`src/rtl/apb_sys_param.sv`:
```
// apb_sys_param: command-driven APB master FSM plus an internal word-addressed register-bank slave.
// Byte-lane strobes (cmd_strb/PSTRB) exist only when APB_PSTRB_EN is defined.
module apb_sys_param #(
  parameter int ADDR_W      = 8,
  parameter int DATA_W      = 32,
  parameter int DEPTH       = 16,
  parameter int WAIT_STATES = 0
) (
  input  logic                PCLK,
  input  logic                PRESET,
  input  logic                cmd_valid,
  output logic                cmd_ready,
  input  logic                cmd_write,
  input  logic [ADDR_W-1:0]   cmd_addr,
  input  logic [DATA_W-1:0]   cmd_wdata,
`ifdef APB_PSTRB_EN
  input  logic [DATA_W/8-1:0] cmd_strb,
  output logic [DATA_W/8-1:0] PSTRB,
`endif
  output logic                rsp_valid,
  output logic [DATA_W-1:0]   rsp_rdata,
  output logic                rsp_err,
  output logic                PSEL,
  output logic                PENABLE,
  output logic                PWRITE,
  output logic [ADDR_W-1:0]   PADDR,
  output logic [DATA_W-1:0]   PWDATA,
  output logic [DATA_W-1:0]   PRDATA,
  output logic                PREADY,
  output logic                PSLVERR
);
  localparam int              NB      = DATA_W / 8;
  localparam int              IDX_W   = (DEPTH > 1) ? $clog2(DEPTH) : 1;
  localparam logic [ADDR_W:0] DEPTH_L = (ADDR_W + 1)'(DEPTH);
  localparam logic [3:0]      WS_L    = 4'(WAIT_STATES);

  typedef enum logic [1:0] {S_IDLE, S_SETUP, S_ACCESS} state_t;

  state_t            r_state;
  logic [3:0]        r_cnt;
  logic              r_write;
  logic [ADDR_W-1:0] r_addr;
  logic [DATA_W-1:0] r_wdata;
  logic [NB-1:0]     r_strb;
  logic              r_psel;
  logic              r_penable;
  logic              r_cmd_ready;
  logic              r_rsp_valid;
  logic              r_rsp_err;
  logic [DATA_W-1:0] r_rsp_rdata;
  logic [DATA_W-1:0] r_bank [DEPTH];

  logic [NB-1:0]     w_cmd_strb;
  logic              w_in_range;
  logic [IDX_W-1:0]  w_idx;
  logic              w_pready;
  logic [DATA_W-1:0] w_prdata;

`ifdef APB_PSTRB_EN
  assign w_cmd_strb = cmd_strb;
  assign PSTRB      = (r_psel && r_write) ? r_strb : '0;
`else
  assign w_cmd_strb = '1;
`endif

  // No wrap-around: any index at or beyond DEPTH is rejected with PSLVERR.
  assign w_in_range = ({1'b0, r_addr} < DEPTH_L);
  assign w_idx      = r_addr[IDX_W-1:0];
  assign w_pready   = (r_state == S_ACCESS) && (r_cnt == 4'd0);
  assign w_prdata   = ((r_state == S_ACCESS) && !r_write && w_in_range) ? r_bank[w_idx] : '0;

  assign cmd_ready = r_cmd_ready;
  assign rsp_valid = r_rsp_valid;
  assign rsp_rdata = r_rsp_rdata;
  assign rsp_err   = r_rsp_err;
  assign PSEL      = r_psel;
  assign PENABLE   = r_penable;
  assign PWRITE    = r_write;
  assign PADDR     = r_addr;
  assign PWDATA    = r_wdata;
  assign PRDATA    = w_prdata;
  assign PREADY    = w_pready;
  assign PSLVERR   = w_pready && !w_in_range;

  always_ff @(posedge PCLK or posedge PRESET) begin
    if (PRESET) begin
      r_state     <= S_IDLE;
      r_cnt       <= '0;
      r_write     <= 1'b0;
      r_addr      <= '0;
      r_wdata     <= '0;
      r_strb      <= '0;
      r_psel      <= 1'b0;
      r_penable   <= 1'b0;
      r_cmd_ready <= 1'b0;
      r_rsp_valid <= 1'b0;
      r_rsp_err   <= 1'b0;
      r_rsp_rdata <= '0;
      for (int i = 0; i < DEPTH; i++) r_bank[i] <= '0;
    end else begin
      r_rsp_valid <= 1'b0;
      case (r_state)
        S_IDLE: begin
          if (cmd_valid && r_cmd_ready) begin
            r_write     <= cmd_write;
            r_addr      <= cmd_addr;
            r_wdata     <= cmd_wdata;
            r_strb      <= w_cmd_strb;
            r_psel      <= 1'b1;
            r_cmd_ready <= 1'b0;
            r_state     <= S_SETUP;
          end else begin
            r_cmd_ready <= 1'b1;
          end
        end
        S_SETUP: begin
          r_cnt     <= WS_L;
          r_penable <= 1'b1;
          r_state   <= S_ACCESS;
        end
        S_ACCESS: begin
          if (r_cnt != 4'd0) begin
            r_cnt <= r_cnt - 4'd1;
          end else begin
            // Completion edge: commit write, capture response, re-open the command port.
            if (r_write && w_in_range) begin
              for (int b = 0; b < NB; b++)
                if (r_strb[b]) r_bank[w_idx][8*b +: 8] <= r_wdata[8*b +: 8];
            end
            r_rsp_valid <= 1'b1;
            r_rsp_err   <= !w_in_range;
            r_rsp_rdata <= w_prdata;
            r_psel      <= 1'b0;
            r_penable   <= 1'b0;
            r_cmd_ready <= 1'b1;
            r_state     <= S_IDLE;
          end
        end
        default: r_state <= S_IDLE;
      endcase
    end
  end
endmodule

```
`config.mk`:
```
export PLATFORM = ihp-sg13g2
export DESIGN_NAME = apb_sys_param
export DESIGN_NICKNAME = d
export VERILOG_FILES = /design/src/rtl/apb_sys_param.sv
export SDC_FILE = /design/constraint.sdc
export NUM_CORES = 1
export LEC_CHECK = 0
export BUFFER_PORTS_ARGS = -buffer_cell sg13g2_buf_2
export CAP_MARGIN = 5
export CORE_MARGIN = 35
export CORE_UTILIZATION = 50
export DETAILED_ROUTE_END_ITERATION = 6
export MAX_ROUTING_LAYER = Metal4
export PLACE_DENSITY = 0.68
export SETUP_SLACK_MARGIN = 0.4
export SYNTH_ARGS = -nofsm -noshare
export SYNTH_HDL_FRONTEND = slang
export SYNTH_SLANG_ARGS = --single-unit
```
`constraint.sdc`:
```
create_clock -name PCLK -period 25.1 [get_ports PCLK]
set_input_delay 5.02 -clock PCLK [delete_from_list [all_inputs] [get_ports PCLK]]
set_output_delay 5.02 -clock PCLK [all_outputs]
set_load 0.01 [all_outputs]
```
==> run_results.csv, run 1 <==
group,metric,value,unit
floorplanning,num_rows,83,
drt,wirelength,97300,um
worst_setup_path,required,20080,ps
timing,holdWs,284,ps
pwr,power_frac_seq,50.4,%
timing,tightest_slew,814,ps
pwr,p_comb_share,20.3,%
clock_tree,cts_inserted_buffers,92,
clock_tree,clock_latency,340,ps
logic_synthesis,syn_inst,1766,
worst_setup_path,rrSetupSlack,21830,ps
floorplanning,taps,0,
logic_synthesis,synth_fp_nets,1810,
drt,wire_per_inst,45.7,um
placement,pre_cts_ws,17010,ps
timing,finalMaxSlewViolations,0,
clock_tree,cts_buffer_depth,3,
worst_setup_path,crit_family,"buffers and inverters",
final_layout,drive_gt1_share,12.7,%
global_route,grt_pass1_wl,143000,um
timing,setup_viol,0,
placement,place_area,50500,um^2
timing,hold_viol,0,
timing,fin_crit,8410,ps
timing,post-route-period-util,33.5,%
worst_setup_path,cp_cell_sequence,"buf_1 -> buf_1 -> buf_1 -> buf_1 -> buf_1 -> buf_1 -> buf_1 -> mux4_1 -> a22oi_1 -> and2_1 -> nor2_1 -> buf_2",
floorplanning,die_area,151000,um^2
clock_tree,htree_levels,4,
floorplanning,die_w,389,um
worst_setup_path,path_max_fanout,8,
pwr,leakage,3230,nW
drt,ant_nets,0,
worst_setup_path,crit_path_end_kind,"primary output",
logic_synthesis,yosysWarnings,1,
worst_setup_path,critPathLaunchType,"flop",
clock_tree,cts-resized-gates,0,
logic_synthesis,ys_seq_area_share,57.6,%
global_route,antenna_found_initial,0,
worst_setup_path,critPathSlowestCell,"buf_1",
pwr,switching_share,20.7,%
drt,vias,15600,
clock_tree,cts-root-buf,"buf_16",
drt,drc,0,
pwr,powerDensity,52.7,nW/um^2
worst_setup_path,crit_top_cell,"buf_1",
clock_tree,cts_hold_buf,0,
final_layout,nets,2166,
placement,io_buffer_count,155,
logic_synthesis,synth_cell_types,30,
floorplanning,io_pins,156,
clock_tree,clk_pin_slew,30,ps
drt,metal3_length,47100,um
final_layout,final_area,54900,um^2
clock_tree,cts_sinks,597,
worst_setup_path,arrival,3390,ps
clock_tree,cts_tree,"built",
final_layout,fillCellCount,4823,
timing,finClkSkew,20.8,ps
drt,drtIter0Drc,718,
logic_synthesis,syn_area_per_cell,28.8,um^2
floorplanning,coreArea,99800,um^2
pwr,p_sw,600,uW
timing,timing.final.ws_setup,16690,ps
final_layout,syn2layout_area_growth,8.16,%
global_route,grt_overflow_total,0,
pwr,clkPwrFrac,29.4,%
placement,dp_hpwl,71300,um
floorplanning,initial_core_util,50.9,%
floorplanning,die_h,389,um
flow_run,drv_cap,0,
timing,fmax,119,MHz
timing,rsz0062_at_grt,"false",
logic_synthesis,synthesis.area,50800,um^2
outcome,outcome,"finished with violations",
global_route,grt_max_degree,17,
hold_path,hold_path_class,"reg -> reg",
global_route,first_global_vias,17700,
placement,gp_congestion,0.651,
final_layout,antennaDiodeCount,0,
drt,wl_metal2,49300,um
drt,vias_per_cell,7.33,
timing,drv_fanout,1,
outcome,violations,"max-fanout violations",
clock_tree,postCtsSetupRepairBufs,0,
timing,relSlewSlack,67.5,%
drt,drt_pass1_iterations,4,
worst_setup_path,critPathMaxStageDelay,340,ps
pwr,ir_drop,0.00124,V
global_route,grt_use_total,11.5,%
pwr,internal_power,2.29,mW
worst_setup_path,critPathBufInv,8,
logic_synthesis,synth_seq_cells,597,
logic_synthesis,synth_ff_type,"dfrbpq_1",
timing,finalSetupTns,0,ps
drt,metal4_length,933,um
worst_setup_path,path_class,"reg -> out",
## registers in the layout, indices dropped and copies added, names as in the netlist
register   cells
r_cnt          4
r_state        2
PENABLE        1
PSEL           1
r_strb         1
rsp_err        1
PWDATA        32
PADDR          8
rsp_rdata     32
r_bank       512
PWRITE         1
rsp_valid      1
cmd_ready      1
## stage by stage
step                utilization, %  instances  power, mW
floorplan                        -       1766       1.99
global placement              50.6       2028       2.05
detailed placement            50.6       2028       2.06
CTS                           55.0       2126       2.90
global route                  55.0       2126       2.98
finish                        55.0       2126       2.90
## path summary, 6_finish.rpt
kind,end,startpoint,cells past startpoint
max,PRDATA[26],PADDR[0],12
min,rsp_rdata[26],rsp_rdata[26],2
max reg2reg,r_bank[407],PADDR[0],8
min reg2reg,rsp_rdata[26],rsp_rdata[26],2
max in group asynchronous,r_bank[386],PRESET,9
min in group asynchronous,r_bank[367],PRESET,2
## per-layer routing
metal   track usage [%]  vias to the layer above  share of wire [%]
Metal5                -                        -                  0
Metal1                -                     7783                  -
Metal3             14.8                      140                 48
Metal4           0.0696                        0               0.96
Metal2             18.8                     7665                 51
## kinds of logic after synthesis
family	Yosys count	synth area share, %
buffers and inverters	216	7.91
and+or+nand+nor	163	2.95
DFF	597	57.6
muxes	680	29.3
AOI/OAI and AO/OA	110	2.21
## worst reg2reg max path, stage by stage, from the launching register on
cell	delay (ps)
dfrbpq_1	280
buf_1	300
buf_1	340
buf_1	240
nand3_1	270
nor4_2	690
buf_1	450
buf_1	350
mux2_1	230
## power by group through the flow
stage               clock, mW  sequential, mW  combinational [mW]
floorplan                   0            1.49               0.503
global placement            0            1.47               0.583
detailed placement          0            1.47               0.589
CTS                     0.852            1.46               0.590
global route            0.885            1.47               0.623
finish                  0.850            1.46               0.587
## synthesized netlist by cell type (21+ instances only)
master	n	share of area [%]
a22oi_1	66	1.4
and2_1	41	0.73
buf_1	54	0.77
buf_16	30	2.7
buf_4	21	0.60
buf_8	56	2.6
dfrbpq_1	597	58
dlygate4sd2_1	30	0.86
mux2_1	552	20
mux4_1	128	9.6
nand2_1	37	0.53
nor2_1	37	0.53
o21ai_1	37	0.66
## cell usage in the layout, fill, tap and decap left out
cell type,n
buf_1,317
buf_16,97
a21oi_1,5
nand3_1,7
nor2b_1,5
a21o_1,2
or2_1,2
and4_1,1
nand3b_1,2
nor3_2,9
nor2b_2,1
dfrbpq_1,597
buf_8,1
mux2_1,552
buf_2,155
mux4_1,128
a22oi_1,66
nor3_1,5
nand2_1,37
or4_2,1
inv_1,6
nand4_1,1
nor4_2,5
nand2b_1,8
and2_1,41
nor2_1,37
or2_2,1
o21ai_1,37
## final cells by class
type	instances	area [um^2]	area share, %
Inverter	6	32.7	0.0595
Multi-Input combinational cell	953	17500	31.9
Timing Repair Buffer	472	3710	6.75
Clock buffer	98	4420	8.05
Sequential cell	597	29200	53.2
No activity file was read; power rests on OpenSTA's default activity.
==> run 2: changes to the inputs <==
- PLACE_DENSITY: 0.68 -> 0.71
- clock period: 25.1 -> 7.2 ns (I/O delays scaled with it)
==> run 2 against run 1 <==
Critical endpoint is now PRDATA[10]. Design area about the same. Register-to-register slack worse by 18000 ps. Sequential power rose to 3.5 times the previous value. The run still ends with max-fanout violations unresolved. Cell count down 0.19%. Total power rose to 3.5 times the previous value. Clock skew down 11 ps. Setup slack worse by 14000 ps. Highest routed layer unchanged.
==> run_results.csv, run 2 (same netlist as run 1, synthesis figures left out) <==
group,metric,value,unit
drt,wirelength,96400,um
final_layout,antennaDiodeCount,0,
pwr,ir_drop,0.00322,V
placement,dp_hpwl,70700,um
placement,gp_congestion,0.654,
clock_tree,cts_inserted_buffers,92,
clock_tree,htree_levels,4,
worst_setup_path,r2r_cells,7,
hold_path,hold_depth,2,
timing,fin_crit,4280,ps
timing,finalMaxSlewViolations,0,
clock_tree,cts_sinks,597,
timing,finalSetupTns,0,ps
worst_setup_path,critPathSlowestCell,"buf_1",
final_layout,top_register,"r_bank",
hold_path,hold_path_class,"reg -> reg",
timing,post-route-period-util,59.4,%
flow_run,drv_cap,0,
global_route,first_global_vias,17400,
clock_tree,cts_tree,"built",
timing,hold_viol,0,
timing,relSlewSlack,69.6,%
floorplanning,die_area,151000,um^2
final_layout,largest_reg_flops,512,
floorplanning,taps,0,
clock_tree,postCtsSetupRepairBufs,0,
final_layout,drive_gt1_share,12.8,%
worst_setup_path,crit_path_end_kind,"primary output",
worst_setup_path,cp_cell_sequence,"buf_1 -> buf_1 -> buf_1 -> buf_1 -> mux4_1 -> a22oi_1 -> and2_1 -> nor2_1 -> buf_2",
floorplanning,num_rows,83,
global_route,grt_use_total,11.4,%
drt,drc,0,
global_route,grt_pass1_wl,143000,um
worst_setup_path,critPathMaxStageDelay,410,ps
clock_tree,cts_hold_buf,0,
floorplanning,io_pins,156,
drt,vias,15500,
final_layout,nets,2162,
worst_setup_path,path_max_fanout,8,
clock_tree,clock_latency,340,ps
final_layout,final_util,55.0,%
clock_tree,cts-resized-gates,0,
final_layout,layout_common_cells,"597 x dfrbpq_1, 552 x mux2_1, 313 x buf_1, 155 x buf_2, 128 x mux4_1",
timing,drv_fanout,1,
final_layout,syn2layout_area_growth,8.11,%
drt,drtIter0Drc,696,
timing,fmax,234,MHz
worst_setup_path,crit_top_cell,"buf_1",
drt,vias_per_cell,7.29,
worst_setup_path,path_class,"reg -> out",
worst_setup_path,arrival,2840,ps
placement,place_area,50500,um^2
floorplanning,die_h,389,um
floorplanning,die_w,389,um
floorplanning,coreArea,99800,um^2
final_layout,final_common_cell,"dfrbpq_1",
drt,ant_nets,0,
timing,setup_viol,0,
final_layout,final_area,54900,um^2
placement,io_buffer_count,155,
drt,wire_per_inst,45.4,um
outcome,outcome,"finished with violations",
clock_tree,cts-root-buf,"buf_16",
global_route,grt_overflow_total,0,
worst_setup_path,required,5760,ps
timing,finClkSkew,9.82,ps
clock_tree,cts_buffer_depth,3,
timing,rsz0062_at_grt,"false",
timing,tightest_slew,763,ps
clock_tree,clk_pin_slew,20,ps
global_route,antenna_found_initial,0,
outcome,violations,"max-fanout violations",
pwr,total_power,10.1,mW
floorplanning,initial_core_util,50.9,%
global_route,grt_max_degree,17,
pwr,powerDensity,184,nW/um^2
pwr,leakage,3240,nW
drt,drt_pass1_iterations,5,
worst_setup_path,critPathLaunchType,"flop",
run 2: cell count changes in the layout (fill, tap and decap cells not counted):
cell   change
buf_1      -4
inv_1      -1
inv_2      +1
run 2: per-layer routing:
metal | routed length [um] | global-route usage, % | part of all wire (%) | up-vias
Metal1 | - | - | - | 7760
Metal2 | 50000 | 19.1 | 52 | 7576
Metal3 | 45600 | 14.3 | 47 | 128
Metal4 | 745 | 0.0279 | 0.77 | 0
Metal5 | 0 | - | 0 | -
run 2: through the flow:
stage / std cells / setup WS [ps] / hold WS (ps)
floorplan: 1766 / 518 / 288
detailed placement: 2024 / 3260 / 277
CTS: 2122 / 2860 / 284
finish: 2122 / 2920 / 281
global route: 2122 / 2700 / 294
global placement: 2024 / 3290 / 273
run 2: worst max-delay path: cells and delay by family (launching register included):
kind / cells / cell delay, ps
buf+inv: 5 / 1580
simple gates: 2 / 240
compound gates: 1 / 90
mux: 1 / 320
flops: 1 / 260
run 2: cell type report:
cell class,count,area [um^2]
Timing Repair Buffer,468,3680
Multi-Input combinational cell,953,17500
Fill cell,4780,44900
Sequential cell,597,29200
Inverter,6,34.5
Clock buffer,98,4420
run 2: worst paths after layout:
kind	slack (ps)	from	to
setup / recovery	2920	PADDR[0]	PRDATA[10]
hold / removal	280	rsp_rdata[23]	rsp_rdata[23]
setup reg to reg	3850	r_cnt[2]	r_bank[424]
hold reg to reg	280	rsp_rdata[23]	rsp_rdata[23]
max in group asynchronous	4050	PRESET	r_bank[133]
min in group asynchronous	1560	PRESET	r_bank[337]
run 2: where the power goes:
part	switching, mW	internal [mW]
Sequential	0.172	4.90
Clock	0.987	1.97
Combinational	0.920	1.12
Total	2.08	7.99
==> run 3: changes to the inputs <==
- PLACE_DENSITY: 0.71 -> 0.68
- clock period: 7.2 -> 4.3 ns (I/O delays scaled with it)
==> run 3 against run 2 <==
The flow still finishes with violations (max-fanout violations). Utilization increased by 0.096 points. Global-route usage increased by 0.16 points. Total power increased by 68%.
==> run_results.csv, run 3 (same netlist as run 1, synthesis figures left out) <==
group,metric,value,unit
outcome,outcome,"finished with violations",
outcome,violations,"max-fanout violations",
final_layout,antennaDiodeCount,0,
worst_setup_path,crit_path_end_kind,"primary output",
floorplanning,taps,0,
timing,tightest_slew,1160,ps
drt,vias_per_cell,7.33,
clock_tree,cts-root-buf,"buf_16",
flow_run,drv_cap,0,
clock_tree,htree_levels,4,
drt,wire_per_inst,45.9,um
timing,relSlewSlack,53.7,%
clock_tree,cts_buffer_depth,3,
timing,finalMaxSlewViolations,0,
pwr,ir_drop,0.00469,V
timing,drv_fanout,1,
final_layout,fin_cells,2130,
clock_tree,cts_tree,"built",
global_route,grt_max_degree,17,
drt,vias,15600,
clock_tree,cts_sinks,597,
final_layout,drive_gt1_share,13.3,%
placement,dp_hpwl,71500,um
global_route,first_global_vias,17700,
global_route,grt_overflow_total,0,
floorplanning,die_area,151000,um^2
clock_tree,clk_pin_slew,20,ps
placement,dp.cells,2032,
final_layout,nets,2170,
worst_setup_path,crit_top_cell,"buf_1",
timing,setup_viol,0,
final_layout,final_common_cell,"dfrbpq_1",
clock_tree,cts_hold_buf,0,
global_route,grt_use_total,11.6,%
clock_tree,cts-resized-gates,0,
placement,place_area,50600,um^2
drt,wirelength,97700,um
worst_setup_path,required,3440,ps
global_route,antenna_found_initial,0,
timing,rsz0062_at_grt,"false",
drt,drc,0,
worst_setup_path,critPathSlowestCell,"buf_1",
drt,ant_nets,0,
final_layout,largest_reg_flops,512,
floorplanning,initial_core_util,50.9,%
floorplanning,io_pins,156,
hold_path,hold_path_class,"reg -> reg",
placement,gp_congestion,0.650,
worst_setup_path,arrival,2330,ps
timing,finClkSkew,12.3,ps
floorplanning,num_rows,83,
clock_tree,cts_inserted_buffers,92,
floorplanning,die_h,389,um
clock_tree,clock_latency,340,ps
worst_setup_path,critPathBufInv,4,
final_layout,syn2layout_area_growth,8.30,%
worst_setup_path,crit_family,"buffers and inverters",
worst_setup_path,path_max_fanout,8,
floorplanning,die_w,389,um
global_route,grt_pass1_wl,145000,um
drt,drtIter0Drc,691,
timing,post-route-period-util,74.2,%
pwr,powerDensity,308,nW/um^2
clock_tree,postCtsSetupRepairBufs,0,
final_layout,top_register,"r_bank",
timing,hold_viol,0,
timing,fmax,313,MHz
final_layout,final_area,55000,um^2
worst_setup_path,critPathLaunchType,"flop",
floorplanning,coreArea,99800,um^2
worst_setup_path,path_class,"reg -> out",
timing,fin_crit,3190,ps
timing,finalSetupTns,0,ps
drt,drt_pass1_iterations,5,
worst_setup_path,critPathMaxStageDelay,370,ps
final_layout,layout_common_cells,"597 x dfrbpq_1, 552 x mux2_1, 308 x buf_1, 166 x buf_2, 128 x mux4_1",
pwr,leakage,3240,nW
worst_setup_path,cp_cell_sequence,"buf_1 -> nor2b_1 -> buf_1 -> buf_1 -> a22oi_1 -> and2_1 -> nor2_1 -> buf_2",
placement,io_buffer_count,155,
timing,holdWs,278,ps
## run 3: cell types whose count changed in the layout (fill, tap and decap cells not counted), sizes merged
cell / previous run / this run
buf: 566 / 574
## run 3: path summary, 6_finish.rpt
check                      depth (start not counted)            end  slack [ps]          start
setup / recovery                                   8      PRDATA[7]        1110       PADDR[3]
hold / removal                                     2  rsp_rdata[27]         280  rsp_rdata[27]
setup reg to reg                                   8    r_bank[237]        1360       PADDR[3]
hold reg to reg                                    2  rsp_rdata[27]         280  rsp_rdata[27]
max in group asynchronous                          7    r_bank[198]        2270         PRESET
min in group asynchronous                          2    r_bank[273]         760         PRESET
## run 3: power breakdown
part / internal, mW / total, mW / switching [mW]
registers: 8.21 / 8.53 / 0.316
clock network: 3.29 / 4.95 / 1.66
logic: 1.89 / 3.49 / 1.59
total: 13.4 / 17.0 / 3.57
## run 3: routing by layer
metal,up-vias,GRT usage [%],wire length [um]
Metal5,-,-,0
Metal4,0,0,1060
Metal3,151,14.6,46600
Metal2,7672,19.4,50000
Metal1,7789,-,-
## run 3: worst register-to-register path: stages (launching register included)
cell      delay [ps]
dfrbpq_1         260
buf_1            220
nor2b_1          320
buf_1            370
buf_1            350
nand3_1          480
buf_1            330
buf_1            290
mux2_1           200
## run 3: area by class of cell
cell class | instances | area (um^2)
multi-input cells | 953 | 17500
repair buffers | 476 | 3770
fillers | 4779 | 44800
inverters | 6 | 38.1
flip-flops and latches | 597 | 29200
clock buffers | 98 | 4420
## run 3: per-stage QoR
| stage | setup WS [ps] | utilization [%] | total power, mW |
|---|---|---|---|
| 4_1_cts | 1110 | 55.1 | 17.0 |
| 6_report | 1110 | 55.1 | 17.0 |
| 5_1_grt | 907 | 55.1 | 17.4 |
| 3_5_place_dp | 1250 | 50.7 | 12.1 |
| 3_3_place_gp | 1210 | 50.7 | 12.0 |
| 2_1_floorplan | 680 | - | 11.4 |
